**src/rtl/shield_pkg.sv**
```systemverilog
// Shared types and default geometry for the tank shield sprite block.
package shield_pkg;

    typedef enum logic [1:0] {
        IDLE,
        ACTIVE,
        EXPIRING
    } shield_state_t;

    localparam int DEF_SPRITE_W        = 32;
    localparam int DEF_SPRITE_H        = 32;
    localparam int DEF_DURATION_FRAMES = 600;
    localparam int DEF_BLINK_FRAMES    = 120;
    localparam int DEF_BLINK_HALF      = 8;
    localparam int DEF_TRANSPARENT_IDX = 0;

    localparam int ROM_AW   = $clog2(DEF_SPRITE_W * DEF_SPRITE_H);
    localparam int SCREEN_W = 640;
    localparam int SCREEN_H = 480;

endpackage

```
**src/rtl/shield_life_fsm.sv**
```systemverilog
// Shield lifetime sequencer: activation, per-frame countdown and end-of-life blink.
module shield_life_fsm
    import shield_pkg::*;
#(
    parameter int DURATION_FRAMES = DEF_DURATION_FRAMES,
    parameter int BLINK_FRAMES    = DEF_BLINK_FRAMES,
    parameter int BLINK_HALF      = DEF_BLINK_HALF
) (
    input  logic       Clk,
    input  logic       Reset,
    input  logic       frame_start,
    input  logic       activate,
    output logic       active,
    output logic [9:0] frames_left,
    output logic       vis
);

    localparam int PB = $clog2(BLINK_HALF);

    shield_state_t state, state_n;
    logic [9:0]    fl_n;
    // Only the phase bit is observed, so the counter may wrap freely.
    logic [PB:0]   blink, blink_n;

    always_comb begin
        state_n = state;
        fl_n    = frames_left;
        blink_n = blink;
        if (activate) begin
            state_n = ACTIVE;
            fl_n    = 10'(DURATION_FRAMES);
            blink_n = '0;
        end else if (frame_start) begin
            unique case (state)
                IDLE: begin
                end
                ACTIVE: begin
                    fl_n = (frames_left == '0) ? '0 : frames_left - 10'd1;
                    if (fl_n <= 10'(BLINK_FRAMES)) state_n = EXPIRING;
                end
                EXPIRING: begin
                    if (frames_left <= 10'd1) begin
                        state_n = IDLE;
                        fl_n    = '0;
                        blink_n = '0;
                    end else begin
                        fl_n    = frames_left - 10'd1;
                        blink_n = blink + 1'b1;
                    end
                end
                default: begin
                end
            endcase
        end
    end

    always_ff @(posedge Clk) begin
        if (Reset) begin
            state       <= IDLE;
            frames_left <= '0;
            blink       <= '0;
            active      <= 1'b0;
        end else begin
            state       <= state_n;
            frames_left <= fl_n;
            blink       <= blink_n;
            active      <= (state_n != IDLE);
        end
    end

    assign vis = (state == ACTIVE) || (state == EXPIRING && !blink[PB]);

endmodule

```
**src/rtl/shield_sprite_ctrl.sv**
```systemverilog
// Shield power-up sequencing plus the 2-cycle hit-test / sprite ROM / palette pipeline.
module shield_sprite_ctrl
    import shield_pkg::*;
#(
    parameter int SPRITE_W        = DEF_SPRITE_W,
    parameter int SPRITE_H        = DEF_SPRITE_H,
    parameter int DURATION_FRAMES = DEF_DURATION_FRAMES,
    parameter int BLINK_FRAMES    = DEF_BLINK_FRAMES,
    parameter int BLINK_HALF      = DEF_BLINK_HALF,
    parameter int TRANSPARENT_IDX = DEF_TRANSPARENT_IDX
) (
    input  logic                                  Clk,
    input  logic                                  Reset,
    input  logic                                  frame_start,
    input  logic                                  activate,
    input  logic [9:0]                            tank_x,
    input  logic [9:0]                            tank_y,
    input  logic [9:0]                            draw_x,
    input  logic [9:0]                            draw_y,
    input  logic                                  pixel_valid,
    output logic [$clog2(SPRITE_W*SPRITE_H)-1:0] rom_addr,
    input  logic [7:0]                            rom_data,
    output logic [7:0]                            pal_index,
    output logic                                  shield_pixel,
    output logic                                  active,
    output logic [9:0]                            frames_left
);

    localparam int WB = $clog2(SPRITE_W);
    localparam int HB = $clog2(SPRITE_H);

    logic          vis;
    logic [9:0]    bx, by;
    logic [10:0]   x_end, y_end;
    logic [WB-1:0] dx;
    logic [HB-1:0] dy;
    logic          hit, hit_r, hit_d;

    shield_life_fsm #(
        .DURATION_FRAMES (DURATION_FRAMES),
        .BLINK_FRAMES    (BLINK_FRAMES),
        .BLINK_HALF      (BLINK_HALF)
    ) u_life (
        .Clk         (Clk),
        .Reset       (Reset),
        .frame_start (frame_start),
        .activate    (activate),
        .active      (active),
        .frames_left (frames_left),
        .vis         (vis)
    );

    // 11-bit box edges so a box hanging off the screen clips instead of wrapping.
    assign x_end = {1'b0, bx} + 11'(SPRITE_W);
    assign y_end = {1'b0, by} + 11'(SPRITE_H);
    assign dx    = WB'(draw_x - bx);
    assign dy    = HB'(draw_y - by);

    assign hit = pixel_valid && vis
              && (draw_x >= bx) && ({1'b0, draw_x} < x_end)
              && (draw_y >= by) && ({1'b0, draw_y} < y_end);

    always_ff @(posedge Clk) begin
        if (Reset) begin
            bx           <= '0;
            by           <= '0;
            rom_addr     <= '0;
            hit_r        <= 1'b0;
            hit_d        <= 1'b0;
            pal_index    <= '0;
            shield_pixel <= 1'b0;
        end else begin
            if (frame_start) begin
                bx <= tank_x;
                by <= tank_y;
            end
            if (hit) rom_addr <= {dy, dx};
            hit_r        <= hit;
            hit_d        <= hit_r;
            pal_index    <= rom_data;
            shield_pixel <= hit_d && (rom_data != 8'(TRANSPARENT_IDX));
        end
    end

endmodule

```
**config.mk**
```make
export PLATFORM = ihp-sg13g2
export DESIGN_NAME = shield_sprite_ctrl
export DESIGN_NICKNAME = d
export VERILOG_FILES = /design/src/rtl/shield_pkg.sv /design/src/rtl/shield_life_fsm.sv /design/src/rtl/shield_sprite_ctrl.sv
export SDC_FILE = /design/constraint.sdc
export NUM_CORES = 1
export LEC_CHECK = 0
export ABC_AREA = 1
export BUFFER_PORTS_ARGS = -buffer_cell sg13g2_buf_4
export CAP_MARGIN = 10
export CELL_PAD_IN_SITES_DETAIL_PLACEMENT = 0
export CELL_PAD_IN_SITES_GLOBAL_PLACEMENT = 2
export CORE_MARGIN = 20
export CORE_UTILIZATION = 34
export DETAILED_ROUTE_END_ITERATION = 7
export PLACE_DENSITY_LB_ADDON = 0.2
export SYNTH_ARGS = -nofsm -noshare
export SYNTH_HDL_FRONTEND = slang
export SYNTH_SLANG_ARGS = --single-unit
```
**constraint.sdc**
```tcl
create_clock -name Clk -period 1.6 [get_ports Clk]
set_input_delay 0 -clock Clk [delete_from_list [all_inputs] [get_ports Clk]]
set_output_delay 0 -clock Clk [all_outputs]
set_load 0.01 [all_outputs]
```
**ihp-sg13g2_excerpts/config.mk**
```make
# Excerpt of ihp-sg13g2/config.mk
# The design's config.mk overrides what is set with ?=.
export DONT_USE_CELLS += \
sg13g2_lgcp_1 \
sg13g2_sighold \
sg13g2_slgcp_1 \
sg13g2_dfrbp_2
export CORE_MARGIN ?= 17.5
export PLACE_DENSITY ?= 0.65
export MIN_ROUTING_LAYER    ?= Metal2
export MAX_ROUTING_LAYER    ?= Metal5
```
**ihp-sg13g2_excerpts/tech.lef**
```lef
# Excerpt of ihp-sg13g2/lef/sg13g2_tech.lef
LAYER Metal1
  TYPE ROUTING ;
  DIRECTION HORIZONTAL ;
  PITCH 0.42 ;
  WIDTH 0.16 ;
END Metal1
LAYER Metal2
  TYPE ROUTING ;
  DIRECTION VERTICAL ;
  PITCH 0.48 ;
  WIDTH 0.20 ;
END Metal2
LAYER Metal3
  TYPE ROUTING ;
  DIRECTION HORIZONTAL ;
  PITCH 0.42 ;
  WIDTH 0.20 ;
END Metal3
LAYER Metal4
  TYPE ROUTING ;
  DIRECTION VERTICAL ;
  PITCH 0.48 ;
  WIDTH 0.20 ;
END Metal4
LAYER Metal5
  TYPE ROUTING ;
  DIRECTION HORIZONTAL ;
  PITCH 0.42 ;
  WIDTH 0.20 ;
END Metal5
# Excerpt of ihp-sg13g2/lef/sg13g2_stdcell.lef
SITE CoreSite
  CLASS CORE ;
  SIZE 0.48 BY 3.78 ;
END CoreSite
```
**ihp-sg13g2_excerpts/setRC.tcl**
```tcl
# Excerpt of ihp-sg13g2/setRC.tcl
# kohm/um and pF/um, for estimates until the routed wires are extracted.
set_layer_rc -layer Metal2 -resistance 2.53519E-03 -capacitance 1.69121E-04
set_layer_rc -layer Metal3 -resistance 1.54329E-03 -capacitance 1.82832E-04
set_layer_rc -layer Metal4 -resistance 6.31424E-04 -capacitance 1.66454E-04
set_layer_rc -layer Metal5 -resistance 6.84051E-04 -capacitance 8.57431E-05
set_wire_rc -signal -resistance 2.07259E-03 -capacitance 1.73072E-04
set_wire_rc -clock -resistance 2.48603E-03 -capacitance 1.44812E-04
```
**ihp-sg13g2_excerpts/cells.lib**
```liberty
/* Excerpt of the cell library that the flow read, with its values unchanged. Cells: for some kinds
   of gate, the type with the most instances after synthesis of the first run. It also covers part
   of the worst setup path after layout of the first run. Some of that path's arcs have their delay
   table, in full. Further tables are examples, with their first few index points only. Everything
   else is left out. */
/* ihp-sg13g2/lib/sg13g2_stdcell_typ_1p20V_25C.lib */
library (sg13g2_stdcell_typ_1p20V_25C) {
  delay_model : table_lookup;
  capacitive_load_unit (1,pf);
  leakage_power_unit : "1pW";
  time_unit : "1ns";
  voltage_unit : "1V";
  nom_temperature : 25;
  nom_voltage : 1.2;
  operating_conditions (sg13g2_stdcell_typ_1p20V_25C) {
    process : 1;
    temperature : 25;
    voltage : 1.2;
  }
  lu_table_template (TIMING_DELAY_7x7ds1) {
    variable_1 : input_net_transition;
    variable_2 : total_output_net_capacitance;
  }
  power_lut_template (passive_POWER_7x1ds1) {
    variable_1 : input_transition_time;
  }
  cell (sg13g2_buf_8) {
    area : 23.5872;
    pin (X) {
      direction : "output";
      function : "A";
      max_capacitance : 2.4;
      timing () {
        related_pin : "A";
        timing_sense : positive_unate;
        timing_type : combinational;
        cell_fall (TIMING_DELAY_7x7ds1) {
          index_1 ("0.0186, 0.0966, 0.174, 0.3294, 0.6408, 1.263, 2.5074");
          index_2 ("0.001, 0.1872, 0.312, 0.5184, 0.864, 1.44, 2.4");
          values ( \
            "0.0630408, 0.128584, 0.164302, 0.222447, 0.319423, 0.480942, 0.749679", \
            "0.100198, 0.166951, 0.202729, 0.260967, 0.357986, 0.519298, 0.787991", \
            "0.124937, 0.193854, 0.229647, 0.287936, 0.384826, 0.546217, 0.814808", \
            "0.160674, 0.234479, 0.270332, 0.328381, 0.425315, 0.58644, 0.855168", \
            "0.209615, 0.292884, 0.329405, 0.386781, 0.483137, 0.643491, 0.912004", \
            "0.270826, 0.368124, 0.405768, 0.465241, 0.5607, 0.720198, 0.98756", \
            "0.347584, 0.465706, 0.509064, 0.569767, 0.666411, 0.82741, 1.09411" \
          );
        }
      }
    }
    pin (A) {
      direction : "input";
      capacitance : 0.00856578;
    }
  }
  cell (sg13g2_dfrbpq_1) {
    area : 48.9888;
    cell_leakage_power : 510.516;
    pin (Q) {
      direction : "output";
      function : "IQ";
      max_capacitance : 0.3;
    }
    pin (CLK) {
      direction : "input";
      capacitance : 0.00276968;
      internal_power () {
        rise_power (passive_POWER_7x1ds1) {
          index_1 ("0.0186, 0.0966");
          values ( \
            "0.0110468, 0.0106605" \
          );
        }
      }
    }
    pin (D) {
      direction : "input";
      capacitance : 0.00141962;
    }
    pin (RESET_B) {
      direction : "input";
      capacitance : 0.00508666;
    }
    ff (IQ,IQN) {
      clear : "RESET_B'";
      clocked_on : "CLK";
      next_state : "D";
    }
  }
  cell (sg13g2_inv_1) {
    area : 5.4432;
    cell_leakage_power : 63.0032;
    pin (Y) {
      direction : "output";
      function : "!(A)";
      max_capacitance : 0.3;
    }
    pin (A) {
      direction : "input";
      capacitance : 0.00286745;
    }
  }
  cell (sg13g2_nand2_1) {
    area : 7.2576;
    cell_leakage_power : 81.2456;
    pin (Y) {
      direction : "output";
      function : "!(A*B)";
      max_capacitance : 0.3;
    }
    pin (A) {
      direction : "input";
      capacitance : 0.00288593;
    }
    pin (B) {
      direction : "input";
      capacitance : 0.00297812;
    }
  }
  cell (sg13g2_nand2_2) {
    area : 10.8864;
    pin (Y) {
      direction : "output";
      function : "!(A*B)";
      max_capacitance : 0.6;
      timing () {
        related_pin : "A";
        timing_sense : negative_unate;
        timing_type : combinational;
        cell_rise (TIMING_DELAY_7x7ds1) {
          index_1 ("0.0186, 0.0966, 0.174, 0.3294, 0.6408, 1.263, 2.5074");
          index_2 ("0.001, 0.0468, 0.078, 0.1296, 0.216, 0.36, 0.6");
          values ( \
            "0.0204448, 0.0866931, 0.130066, 0.201709, 0.321519, 0.521535, 0.854174", \
            "0.0389719, 0.129352, 0.17423, 0.246253, 0.366263, 0.566894, 0.898911", \
            "0.0479238, 0.162963, 0.213153, 0.287989, 0.408361, 0.608127, 0.94122", \
            "0.0586559, 0.215349, 0.278572, 0.365618, 0.493871, 0.696396, 1.0294", \
            "0.0700427, 0.290943, 0.376267, 0.490198, 0.644725, 0.866484, 1.20814", \
            "0.0791267, 0.387389, 0.510154, 0.665455, 0.870482, 1.14542, 1.53377", \
            "0.0791996, 0.503868, 0.678895, 0.90381, 1.19155, 1.56492, 2.05927" \
          );
        }
      }
    }
    pin (A) {
      direction : "input";
      capacitance : 0.00559162;
    }
    pin (B) {
      direction : "input";
      capacitance : 0.00571313;
    }
  }
  cell (sg13g2_o21ai_1) {
    area : 9.072;
    cell_leakage_power : 126.64;
    pin (Y) {
      direction : "output";
      function : "!((A1+A2)*B1)";
      max_capacitance : 0.3;
    }
    pin (A1) {
      direction : "input";
      capacitance : 0.00337155;
    }
    pin (A2) {
      direction : "input";
      capacitance : 0.0033406;
    }
    pin (B1) {
      direction : "input";
      capacitance : 0.00320963;
    }
  }
}
```
Use of the excerpt's cells after synthesis of the first run
{ "synth_cell_usage": {"columns": ["cell_type", "count", "area_um2"], "rows": [
  ["dfrbpq_1", 58, 2841.4],
  ["nand2_1", 56, 406.4],
  ["inv_1", 54, 293.9],
  ["o21ai_1", 46, 417.3],
  ["nand2_2", 12, 130.6],
  ["types not in the excerpt (27)", 201, 1970.4],
  ["all cells", 427, 6060.0]
]} }

Cell delays on the worst setup path of the routed design of the first run
With extracted wires. A load is pins plus wire; the timer also models wire resistance, so a delay can differ from the table's value at that load.
{ "layout_launch": {"kind": "reg-to-reg", "launch_clk_at_ns": 0.3277} }
{ "layout_arcs": {"columns": ["cell_type", "arc", "edge_in_out", "input_wire_delay_ns", "input_transition_ns", "fanout", "load_pF", "arc_delay_ns", "out_arrival_ns"], "rows": [
  ["dfrbpq_2", "CLK->Q", "rise->fall", 0.0000, 0.0318, 2, 0.0126, 0.1889, 0.5166],
  ["inv_2", "A->Y", "fall->rise", 0.0001, 0.0326, 2, 0.0122, 0.0381, 0.5547],
  ["nor2_2", "B->Y", "rise->fall", 0.0000, 0.0333, 2, 0.0114, 0.0380, 0.5927],
  ["o21ai_1", "A2->Y", "fall->rise", 0.0001, 0.0298, 2, 0.0078, 0.1110, 0.7037],
  ["nand2_1", "A->Y", "rise->fall", 0.0000, 0.1098, 1, 0.0075, 0.0891, 0.7929],
  ["nand2_2", "A->Y", "fall->rise", 0.0001, 0.0672, 2, 0.0123, 0.0521, 0.8450],
  ["nand2_2", "A->Y", "rise->fall", 0.0000, 0.0424, 1, 0.0072, 0.0485, 0.8936],
  ["nand2_2", "A->Y", "fall->rise", 0.0001, 0.0455, 2, 0.0120, 0.0447, 0.9383],
  ["nand2_2", "A->Y", "rise->fall", 0.0001, 0.0425, 1, 0.0067, 0.0475, 0.9859],
  ["nand2_2", "A->Y", "fall->rise", 0.0001, 0.0435, 2, 0.0086, 0.0385, 1.0245],
  ["nor2b_1", "A->Y", "rise->fall", 0.0001, 0.0353, 1, 0.0038, 0.0334, 1.0580],
  ["o21ai_1", "A2->Y", "fall->rise", 0.0000, 0.0265, 1, 0.0076, 0.1085, 1.1665],
  ["a21oi_2", "A1->Y", "rise->fall", 0.0001, 0.1079, 2, 0.0152, 0.1017, 1.2683],
  ["nor2b_2", "A->Y", "fall->rise", 0.0004, 0.0742, 3, 0.0198, 0.1056, 1.3743],
  ["nand2_2", "A->Y", "rise->fall", 0.0002, 0.1029, 3, 0.0196, 0.0997, 1.4742],
  ["buf_8", "A->X", "fall->fall", 0.0002, 0.0802, 8, 0.0356, 0.1046, 1.5790],
  ["nand2b_1", "B->Y", "fall->rise", 0.0003, 0.0299, 1, 0.0042, 0.0396, 1.6189],
  ["nor2b_2", "B_N->Y", "rise->rise", 0.0000, 0.0330, 1, 0.0048, 0.0969, 1.7158]
]} }
{ "layout_path_end": {"arrival_ns": 1.7159, "required_time_ns": 1.8082, "setup_slack_ns": 0.0923} }

==> metrics.cfg, run 1 <==
[critical_path]
worstPathRequired_ns = 1.81
critical_path_buf_inv_count = 2
cp_cell_sequence = inv_2, nor2_2, o21ai_1, nand2_1, nand2_2, nand2_2, nand2_2, nand2_2, nand2_2, nor2b_1, o21ai_1, a21oi_2, nor2b_2, nand2_2, buf_8, nand2b_1, nor2b_2
r2r_end = rom_addr[7]$_SDFFE_PP0P_
cp_slowest_stage_delay_ns = 0.19
rr_worst_depth = 17
critical_path_class = reg2reg
start_kind = register
end_kind = register
arrival_ns = 1.72
crit_path_top_delay_cell = dfrbpq_2
crit_top_cell = nand2_2
reg2reg_from = bx[0]$_SDFFE_PP0P_
rrSetupSlack_ns = 0.09
crit_path_max_fanout = 8
crit_family = simple AND/OR/NAND/NOR gates

[route]
wl_metal2_mm = 7.54
drtIter0Drc = 145
drc = 0
drt_pass1_iterations = 4
drt_wl_total_mm = 12.9
avgRoutedWirePerCell_um = 20.0
wl_metal4_um = 95
routed-via-count = 3139
routed_via_density = 4.87
wl_metal3_mm = 5.27
ant_nets = 0

[clocking]
tritoncts = built
clkTransAtPathRegs_ns = 0.03
cts_max_path_buffers = 2
cts_max_level = 4
cts_made_buffers = 17
clkLatencyLatePin_ns = 0.33
clkSinkCount = 58
root_buffer = buf_4

[worst_hold_path]
min_to = hit_r$_SDFF_PP0_
hold_depth = 6
hp-class = in2reg
min_from = draw_y[7]

[power]
p_per_area_nw_per_um2 = 429
peakVddDrop_mv = 5.04
total_leakage_power_nw = 574
power_mw = 3.80

[floorplan]
fp.dieH_um = 174
die_w_um = 174
start_util_pct = 35.5
ios = 83
core_um2 = 17100
rows = 34
dieArea_um2 = 30100
tapcell.inserted = 0

[outcome]
violations = max-fanout violations
outcome = finished, violations left

[sta]
fin_skew_ns = 0.00532
rsz0062_at_grt = true
maxSlewViolCount = 0
max_freq_mhz = 663
setup_viol = 0
slew_headroom_pct = 88.1
worst_pin_slew_ns = 0.299
hold_viol_final = 0
period_minus_slack_ns = 1.51
drv_fanout = 1
fin_crit_sh_pct = 94.2

[synth]
synth_cell_types = 32
synthMuxAreaShare_pct = 0
synth-warning-count = 1
syn_inst = 427
synth.avg_cell_area_um2 = 14.2
syn_area_um2 = 6060
synth-seq-area-share_pct = 46.9
synth_comb_area_leader = simple AND/OR/NAND/NOR gates
yosys.area_share.simple_pct = 26.3
synth-compound-area-share_pct = 14.4
synth_xor_area_share_pct = 5.27
synth_seq_cells = 58

[place]
hpwl_mm = 10.2
numPortBuffers = 82
gp_congestion = 0.520

[layout]
area_delta_synth_final_pct = 46.5
utilization_pct = 51.9
final_common_cell = buf_4
final_nets = 694
drive_gt1_share_pct = 22.2
layout_common_cells = 84 x buf_4, 60 x inv_1, 58 x tiehi
antenna_cells = 0

[flow_run]
drv_cap = 0

[global_routing]
gr-total-overflow = 0
grt_pass1_wl_mm = 20.4
grt_pass1_vias = 3282
antenna_found_initial = 0
track_usage_pct = 6.03
grt_max_degree = 17

report_power, final:
part,switching [mW],internal [mW],total [mW]
registers,0.0274,2.04,2.06
clock network,0.447,0.763,1.21
logic,0.258,0.272,0.531
total,0.733,3.07,3.80
cell usage after synthesis, drive strengths merged:
| cell type | count | area [um^2] |
|---|---|---|
| nand3b | 2 | 25.4 |
| nor2 | 34 | 261 |
| nor3 | 11 | 107 |
| nor2b | 28 | 261 |
| nand3 | 14 | 127 |
| or2 | 1 | 9.07 |
| nand2 | 68 | 537 |
| buf | 11 | 98.0 |
| a221oi | 5 | 72.6 |
| inv | 58 | 327 |
| a21oi | 39 | 359 |
| a22oi | 2 | 21.7 |
| and3 | 1 | 12.7 |
| nor4 | 6 | 65.3 |
| dfrbpq | 58 | 2840 |
| o21ai | 46 | 417 |
| nand4 | 2 | 21.8 |
| xnor2 | 17 | 247 |
| nand2b | 17 | 160 |
| tiehi | 1 | 7.26 |
| and2 | 1 | 9.07 |
| xor2 | 5 | 72.6 |
cell families (layout without fill, tap and decap cells):
| logic type | count (synthesis) | in the layout |
|---|---|---|
| AND/OR/NAND/NOR | 185 | 185 |
| AO/OA/AOI/OAI | 92 | 92 |
| buffers and inverters | 69 | 230 |
| flip-flops | 58 | 58 |
| XOR/XNOR | 22 | 22 |
| other | 1 | 58 |
layer usage:
| metal | track usage [%] | share of wire, % | up-vias |
|---|---|---|---|
| Metal4 | 0 | 0.74 | 0 |
| Metal3 | 9.03 | 41 | 24 |
| Metal2 | 15.9 | 58 | 1312 |
| Metal5 | 0 | 0 | - |
| Metal1 | - | - | 1803 |
how the worst max path moves through the flow:
stage                       start                  endpoint  slack, ns  cells after the start
2_1_floorplan  bx[0]$_SDFFE_PP0P_  rom_addr[1]$_SDFFE_PP0P_       0.27                     20
3_3_place_gp   bx[0]$_SDFFE_PP0P_  rom_addr[7]$_SDFFE_PP0P_      0.002                     17
3_5_place_dp   bx[0]$_SDFFE_PP0P_  rom_addr[7]$_SDFFE_PP0P_      -0.02                     17
4_1_cts        bx[0]$_SDFFE_PP0P_  rom_addr[7]$_SDFFE_PP0P_      0.002                     20
5_1_grt        by[1]$_SDFFE_PP0P_  rom_addr[7]$_SDFFE_PP0P_      -0.08                     18
6_report       bx[0]$_SDFFE_PP0P_  rom_addr[7]$_SDFFE_PP0P_       0.09                     17
through the flow:
step	setup slack (ns)	setup TNS, ns	instances	cell area (um^2)	hold slack [ns]
floorplan	0.273	0	484	6470	0.0901
global placement	0.00188	0	578	7740	0.158
detailed placement	-0.0178	-0.0371	578	7740	0.158
CTS	0.00211	0	635	8730	0.00180
global route	-0.0823	-0.629	645	8880	0.0187
finish	0.0923	0	645	8880	0.0372
sequential cells by signal, indices dropped and copies added (netlist names):
name                flops
u_life.state            2
shield_pixel            1
u_life.frames_left     10
u_life.active           1
hit_r                   1
pal_index               8
by                     10
rom_addr               10
bx                     10
hit_d                   1
u_life.blink            4
worst register-to-register path, delay by kind of cell (launching register included):
family,cells,stage delay (ns)
and+or+nand+nor,12,0.74
AOI/OAI and AO/OA,3,0.32
DFF,1,0.19
buffers and inverters,2,0.14
area by class of cell:
type | count | area (um^2)
Clock buffer | 17 | 392
Sequential cell | 58 | 2850
Fill cell | 1005 | 8210
Clock inverter | 6 | 32.7
Timing Repair Buffer | 149 | 2020
Inverter | 58 | 327
Tie cell | 58 | 421
Multi-Input combinational cell | 299 | 2840
timing repair:
action | 4_1_cts | 5_1_grt
setup buffers | 0 | 9
endpoints found under the setup margin | 8 | 13
gates resized for setup | 2 | 18
hold buffers | 34 | 1
endpoints found under the hold margin | 43 | 1
pin swaps | 0 | 7
Note: power is estimated with default switching activity, not from simulation.
==> run 2: changes to the inputs <==
--- a/config.mk
+++ b/config.mk
@@ -5,15 +5,16 @@
 export SDC_FILE = /design/constraint.sdc
 export NUM_CORES = 1
 export LEC_CHECK = 0
-export ABC_AREA = 1
+export ABC_AREA = 0
 export BUFFER_PORTS_ARGS = -buffer_cell sg13g2_buf_4
 export CAP_MARGIN = 10
 export CELL_PAD_IN_SITES_DETAIL_PLACEMENT = 0
 export CELL_PAD_IN_SITES_GLOBAL_PLACEMENT = 2
 export CORE_MARGIN = 20
-export CORE_UTILIZATION = 34
+export CORE_UTILIZATION = 35
 export DETAILED_ROUTE_END_ITERATION = 7
 export PLACE_DENSITY_LB_ADDON = 0.2
+export REMOVE_ABC_BUFFERS = 1
 export SYNTH_ARGS = -nofsm -noshare
 export SYNTH_HDL_FRONTEND = slang
 export SYNTH_SLANG_ARGS = --single-unit
==> run 2 against run 1 <==
  * Clock skew grew 0.00075 ns
  * The run still ends with max-fanout violations unresolved
  * Power shrank 2.2%
  * Cell count grew 2.6%
  * Critical path depth shrank 7
  * Critical endpoint is now rom_addr[5]$_SDFFE_PP0P_
  * Non-clock buffer count grew 5
  * Utilization shrank 0.65 points
  * Largest power group unchanged
  * Critical path type unchanged
==> metrics.cfg, run 2 <==
[outcome]
outcome = finished, violations left  ; unchanged
violations = max-fanout violations  ; unchanged

[power]
p_clk_share_pct = 32.4  ; was 31.8%
p_seq_share_pct = 55.3  ; was 54.2%
p_per_area_nw_per_um2 = 402  ; was 429 nW/um^2
switching_share_pct = 18.3  ; was 19.3%
total_leakage_power_nw = 606  ; was 574 nW
peakVddDrop_mv = 3.30  ; was 5.04 mV
cell_internal_pwr_mw = 3.04  ; was 3.07 mW
p_sw_mw = 0.682  ; was 0.733 mW
comb_power_share_pct = 12.3  ; was 13.9%

[layout]
area_delta_synth_final_pct = 40.9  ; was 46.5%
nFillCells = 1058  ; was 1,005
antenna_cells = 0  ; unchanged
final_common_cell = buf_4  ; unchanged
fin_cells = 662  ; was 645
final_nets = 711  ; was 694
layout_common_cells = 83 x buf_4, 62 x nand2_1, 58 x tiehi  ; was 84 x buf_4, 60 x inv_1, 58 x tiehi
drive_gt1_share_pct = 17.7  ; was 22.2%

[route]
wl_metal3_mm = 6.34  ; was 5.27 mm
routed-via-count = 3427  ; was 3,139
drt_pass1_iterations = 4  ; unchanged
routed_via_density = 5.18  ; was 4.87
drt_wl_total_mm = 13.8  ; was 12.9 mm
drc = 0  ; unchanged
ant_nets = 0  ; unchanged
drtIter0Drc = 106  ; was 145
avgRoutedWirePerCell_um = 20.8  ; was 20.0 um
wl_metal4_um = 189  ; was 95 um
wl_metal2_mm = 7.24  ; was 7.54 mm

[synth]
synth-seq-area-share_pct = 43.3  ; was 46.9%
synth.avg_cell_area_um2 = 14.3  ; was 14.2 um^2
yosysMostFrequentCell = nand2_1  ; was dfrbpq_1
netlist_top_cells_count = 62 x nand2_1, 58 x dfrbpq_1, 48 x a21oi_1  ; was 58 x dfrbpq_1, 56 x nand2_1, 54 x inv_1
syn_area_um2 = 6560  ; was 6060 um^2
syn_inst = 459  ; was 427
synth_area_leader_cell = dfrbpq_1  ; unchanged
synth_seq_cells = 58  ; unchanged
synth_cell_types = 32  ; unchanged
yosys.area.top_type_share_pct = 43.3  ; was 46.9%
netlist_top_cells_area = dfrbpq_1 43%, nand2_1 6.9%, a21oi_1 6.6%  ; was dfrbpq_1 47%, o21ai_1 6.9%, nand2_1 6.7%
ys_dominant_reg_cell = dfrbpq_1  ; unchanged
synth-warning-count = 1  ; unchanged

[floorplan]
fp.dieH_um = 177  ; was 174 um
ios = 83  ; unchanged
die_w_um = 177  ; was 174 um
rows = 35  ; was 34
tapcell.inserted = 0  ; unchanged
dieArea_um2 = 31300  ; was 30,100 um^2
start_util_pct = 36.4  ; was 35.5%
core_um2 = 18000  ; was 17,100 um^2

[sta]
period_minus_slack_ns = 1.57  ; was 1.51 ns
setup_viol = 0  ; unchanged
finalSetupTns_ns = 0  ; unchanged
fin_crit_sh_pct = 98.1  ; was 94.2%
drv_fanout = 1  ; unchanged
hold_viol_final = 0  ; unchanged
slew_headroom_pct = 82.3  ; was 88.1%
worst_pin_slew_ns = 0.444  ; was 0.299 ns
maxSlewViolCount = 0  ; unchanged
rsz0062_at_grt = true  ; unchanged
max_freq_mhz = 637  ; was 663 MHz
fin_skew_ns = 0.00607  ; was 0.00532 ns

[place]
placedCellCount = 591  ; was 578
numPortBuffers = 82  ; unchanged
gp_congestion = 0.523  ; was 0.520
hpwl_mm = 10.8  ; was 10.2 mm

[global_routing]
grt_max_degree = 17  ; unchanged
track_usage_pct = 6.10  ; was 6.03%
grt_pass1_wl_mm = 21.7  ; was 20.4 mm
antenna_found_initial = 0  ; unchanged
gr-total-overflow = 0  ; unchanged
grt_pass1_vias = 3595  ; was 3,282

[worst_hold_path]
min_from = draw_x[5]  ; was draw_y[7]
hp-class = in2reg  ; unchanged

[critical_path]
start_kind = register  ; unchanged
end_kind = register  ; unchanged
arrival_ns = 1.78  ; was 1.72 ns
crit_path_top_delay_cell = a221oi_1  ; was dfrbpq_2
cp_cell_sequence = nor2b_2, a221oi_1, buf_2, o21ai_1, nand3_1, a221oi_1, nor2_1, nand4_1, buf_2, mux2_1  ; was inv_2, nor2_2, o21ai_1, nand2_1, nand2_2, nand2_2, nand2_2, nand2_2, nand2_2, nor2b_1, o21ai_1, a21oi_2, nor2b_2, nand2_2, buf_8, nand2b_1, nor2b_2
critical_path_class = reg2reg  ; unchanged
crit_family = compound AO/OA/AOI/OAI gates  ; was simple AND/OR/NAND/NOR gates
worstPathRequired_ns = 1.81  ; about the same
worstSetupStartpoint = by[0]$_SDFFE_PP0P_  ; was bx[0]$_SDFFE_PP0P_
reg2reg_from = by[0]$_SDFFE_PP0P_  ; was bx[0]$_SDFFE_PP0P_
cp_slowest_stage_delay_ns = 0.21  ; was 0.19 ns
critical_path_buf_inv_count = 2  ; unchanged
crit_path_max_fanout = 5  ; was 8

[clocking]
clkLatencyLatePin_ns = 0.33  ; about the same
cts_made_buffers = 17  ; unchanged
cts_max_level = 4  ; unchanged
clkSinkCount = 58  ; unchanged
tritoncts = built  ; unchanged
cts_max_path_buffers = 2  ; unchanged
root_buffer = buf_4  ; unchanged
clkTransAtPathRegs_ns = 0.03  ; about the same

[flow_run]
drv_cap = 0  ; unchanged

## run 2: stage by stage
step                power (mW)  util, %  instance area, um^2  setup slack, ns  hold slack [ns]
floorplan                 2.27        -                 6740           -0.129           0.0527
global placement          2.46     44.9                 8110          0.00940            0.159
detailed placement        2.47     44.9                 8110          -0.0275            0.160
CTS                       3.76     50.8                 9160         0.000146           0.0107
global route              3.89     51.3                 9250          -0.0870           0.0185
finish                    3.72     51.3                 9250           0.0302           0.0174
## run 2: worst min-delay path, delay by kind of cell
kind            cells  cell delay, ns
buf+inv             1            0.07
simple gates        2            0.08
compound gates      2            0.16
## run 2: what timing repair did
action,4_1_cts,5_1_grt
gates cloned,0,0
setup endpoints to repair,10,10
resized for setup,2,9
pin swaps,2,15
hold buffers,38,0
endpoints found under the hold margin,43,0
setup buffers,0,10
## run 2: layout make-up
type | instances | area, um^2 | area share (%)
multi-input cells | 349 | 3380 | 36.5
inverters | 20 | 109 | 1.18
flip-flops and latches | 58 | 2850 | 30.8
tie cells | 58 | 421 | 4.55
clock inverters | 6 | 32.7 | 0.353
repair buffers | 154 | 2070 | 22.3
clock buffers | 17 | 392 | 4.24
## run 2: path summary, 6_finish.rpt
kind,to,slack [ns],cells after the start
worst min-delay path,hit_r$_SDFF_PP0_,0.02,5
worst min register to register,hit_d$_SDFF_PP0_,0.26,1
worst max register to register,rom_addr[5]$_SDFFE_PP0P_,0.03,10
worst max-delay path,rom_addr[5]$_SDFFE_PP0P_,0.03,10
## run 2: kinds of logic after synthesis
logic type,after synthesis,share of synthesized area (%)
buffers and inverters,51,5.31
other,1,0.111
AO/OA/AOI/OAI,101,15.3
XOR/XNOR,18,3.98
multiplexers,11,3.04
AND/OR/NAND/NOR,219,29.0
flip-flops,58,43.3
## run 2: power groups by stage
| stage | sequential, mW | clock (mW) | combinational [mW] |
|---|---|---|---|
| after global routing | 2.06 | 1.32 | 0.508 |
| final | 2.06 | 1.20 | 0.458 |
| after CTS | 2.05 | 1.25 | 0.453 |
| after global placement | 2.07 | 0 | 0.392 |
| after floorplan | 2.07 | 0 | 0.202 |
| after detailed placement | 2.07 | 0 | 0.393 |
## run 2: routing by layer
layer	GRT usage, %	vias up	part of all wire (%)
Metal1	-	1937	-
Metal2	14.6	1454	53
Metal3	10.3	36	46
Metal4	0	0	1.4
Metal5	0	-	0
==> run 3: changes to the inputs <==
--- a/config.mk
+++ b/config.mk
@@ -10,11 +10,13 @@
 export CAP_MARGIN = 10
 export CELL_PAD_IN_SITES_DETAIL_PLACEMENT = 0
 export CELL_PAD_IN_SITES_GLOBAL_PLACEMENT = 2
+export CORE_ASPECT_RATIO = 0.7
 export CORE_MARGIN = 20
 export CORE_UTILIZATION = 35
 export DETAILED_ROUTE_END_ITERATION = 7
 export PLACE_DENSITY_LB_ADDON = 0.2
 export REMOVE_ABC_BUFFERS = 1
+export SETUP_SLACK_MARGIN = 0.1
 export SYNTH_ARGS = -nofsm -noshare
 export SYNTH_HDL_FRONTEND = slang
 export SYNTH_SLANG_ARGS = --single-unit
==> run 3 against run 2 <==
  * Sequential power hardly changed
  * Combinational power up 4%
  * Die area is 0.56% higher
  * The run still ends with max-fanout violations unresolved
  * Clock power grew 73%
==> metrics.cfg, run 3 (same netlist as run 2, synthesis figures left out) <==
[outcome]
outcome = finished, violations left  ; unchanged
violations = max-fanout violations  ; unchanged

[sta]
setup_ws_ns = 0.0288  ; was 0.0302 ns
slew_headroom_pct = 83.7  ; was 82.3%
rsz0062_at_grt = true  ; unchanged
max_freq_mhz = 636  ; was 637 MHz
period_minus_slack_ns = 1.57  ; about the same
fin_crit_sh_pct = 98.2  ; was 98.1%
setup_viol = 0  ; unchanged
drv_fanout = 1  ; unchanged
hold_viol_final = 0  ; unchanged
maxSlewViolCount = 0  ; unchanged
holdWs_ns = 0.0357  ; was 0.0174 ns
finalSetupTns_ns = 0  ; unchanged
fin_skew_ns = 0.00995  ; was 0.00607 ns
worst_pin_slew_ns = 0.409  ; was 0.444 ns

[place]
place_ws_ns = 0.00472  ; was -0.0275 ns
postPlaceCellArea_um2 = 8150  ; was 8110 um^2
numPortBuffers = 82  ; unchanged
placedCellCount = 594  ; was 591
gp_congestion = 0.504  ; was 0.523
hpwl_mm = 11.3  ; was 10.8 mm

[layout]
drive_gt1_share_pct = 17.9  ; was 17.7%
finalInstanceArea_um2 = 9730  ; was 9250 um^2
utilization_pct = 54.4  ; was 51.3%
fin_cells = 675  ; was 662
final_nets = 724  ; was 711
final_common_cell = buf_4  ; unchanged
antenna_cells = 0  ; unchanged
layout_common_cells = 82 x buf_4, 62 x nand2_1, 58 x tiehi  ; was 83 x buf_4, 62 x nand2_1, 58 x tiehi
area_delta_synth_final_pct = 48.2  ; was 40.9%

[floorplan]
rows = 29  ; was 35
tapcell.inserted = 0  ; unchanged
ios = 83  ; unchanged
die_w_um = 204  ; was 177 um
fp.dieH_um = 155  ; was 177 um
start_util_pct = 36.7  ; was 36.4%
dieArea_um2 = 31500  ; was 31,300 um^2
core_um2 = 17900  ; was 18,000 um^2

[critical_path]
worstPathRequired_ns = 1.78  ; was 1.81 ns
end_kind = register  ; unchanged
arrival_ns = 1.75  ; was 1.78 ns
start_kind = register  ; unchanged
critical_path_class = reg2reg  ; unchanged
crit_path_max_fanout = 3  ; was 5

[clocking]
cts_max_path_buffers = 2  ; unchanged
tritoncts = built  ; unchanged
root_buffer = buf_8  ; was buf_4
clkLatencyLatePin_ns = 0.30  ; was 0.33 ns
cts_max_level = 4  ; unchanged
cts_made_buffers = 17  ; unchanged
clkSinkCount = 58  ; unchanged
clkTransAtPathRegs_ns = 0.03  ; about the same

[power]
cell_internal_pwr_mw = 3.79  ; was 3.04 mW
p_clk_share_pct = 44.9  ; was 32.4%
switching_share_pct = 17.7  ; was 18.3%
p_sw_mw = 0.815  ; was 0.682 mW
peakVddDrop_mv = 5.19  ; was 3.30 mV
p_per_area_nw_per_um2 = 473  ; was 402 nW/um^2
comb_power_share_pct = 10.3  ; was 12.3%
total_leakage_power_nw = 583  ; was 606 nW
power_mw = 4.60  ; was 3.72 mW
p_seq_share_pct = 44.8  ; was 55.3%

[route]
routed_via_density = 5.29  ; was 5.18
wl_metal3_mm = 7.17  ; was 6.34 mm
wl_metal2_mm = 7.53  ; was 7.24 mm
wl_metal4_um = 155  ; was 189 um
drc = 0  ; unchanged
ant_nets = 0  ; unchanged
drt_pass1_iterations = 4  ; unchanged
routed-via-count = 3569  ; was 3,427
avgRoutedWirePerCell_um = 22.0  ; was 20.8 um
drtIter0Drc = 131  ; was 106
drt_wl_total_mm = 14.9  ; was 13.8 mm

[global_routing]
track_usage_pct = 6.50  ; was 6.10%
antenna_found_initial = 0  ; unchanged
grt_pass1_wl_mm = 23.7  ; was 21.7 mm
grt_pass1_vias = 3831  ; was 3,595
gr-total-overflow = 0  ; unchanged
grt_max_degree = 17  ; unchanged

[worst_hold_path]
hp-class = in2reg  ; unchanged

[flow_run]
drv_cap = 0  ; unchanged

-- run 3: cell types whose count changed in the layout (fill, tap and decap cells not counted), moves of 2 or more --
cell / previous run / this run
buf_16: 0 / 16
buf_1: 29 / 44
buf_8: 16 / 2
a21oi_1: 48 / 46
a21oi_2: 0 / 2
dlygate4sd3_1: 38 / 36
-- run 3: what timing repair did --
| item | CTS | global route |
|---|---|---|
| endpoints found under the setup margin | 10 | 16 |
| hold buffers | 36 | 0 |
| gates cloned | 0 | 0 |
| hold endpoints to repair | 37 | 0 |
| gates resized for setup | 1 | 13 |
| setup buffers | 20 | 2 |
| pin swaps | 13 | 10 |
-- run 3: worst max-delay path, cell delays in order (launching register included) --
cell	delay, ns
dfrbpq_2	0.19
nor2b_2	0.11
a221oi_1	0.12
o21ai_1	0.20
buf_1	0.11
buf_1	0.07
buf_1	0.07
buf_1	0.07
buf_1	0.07
buf_1	0.06
nand2_1	0.06
or3_1	0.14
a21oi_2	0.07
mux2_1	0.10
-- run 3: path summary, 6_finish.rpt --
| path | slack (ns) | from | endpoint | cells after the start |
|---|---|---|---|---|
| worst max-delay path | 0.03 | by[0]$_SDFFE_PP0P_ | rom_addr[9]$_SDFFE_PP0P_ | 13 |
| worst min-delay path | 0.04 | frame_start | u_life.state[1]$_SDFF_PP0_ | 5 |
| worst max register to register | 0.03 | by[0]$_SDFFE_PP0P_ | rom_addr[9]$_SDFFE_PP0P_ | 13 |
| worst min register to register | 0.26 | hit_d$_SDFF_PP0_ | shield_pixel$_SDFF_PP0_ | 2 |
-- run 3: power groups by stage --
stage	registers, mW	clock network, mW	logic (mW)
after detailed placement	2.07	0	0.400
after CTS	2.06	2.10	0.469
after global routing	2.07	2.16	0.528
final	2.06	2.07	0.475
after floorplan	2.07	0	0.202
after global placement	2.07	0	0.398
-- run 3: area by class of cell --
class                           instances  area [um^2]
Clock inverter                          6         32.7
Tie cell                               58          421
Fill cell                             999         8160
Sequential cell                        58         2850
Inverter                               20          109
Timing Repair Buffer                  167         2160
Clock buffer                           17          749
Multi-Input combinational cell        349         3400
-- run 3: routing by layer --
metal	vias to the layer above	share of wire [%]	GRT usage (%)
Metal5	-	0	0
Metal4	0	1.0	0
Metal3	45	48	11.6
Metal2	1558	51	14.8
Metal1	1966	-	-
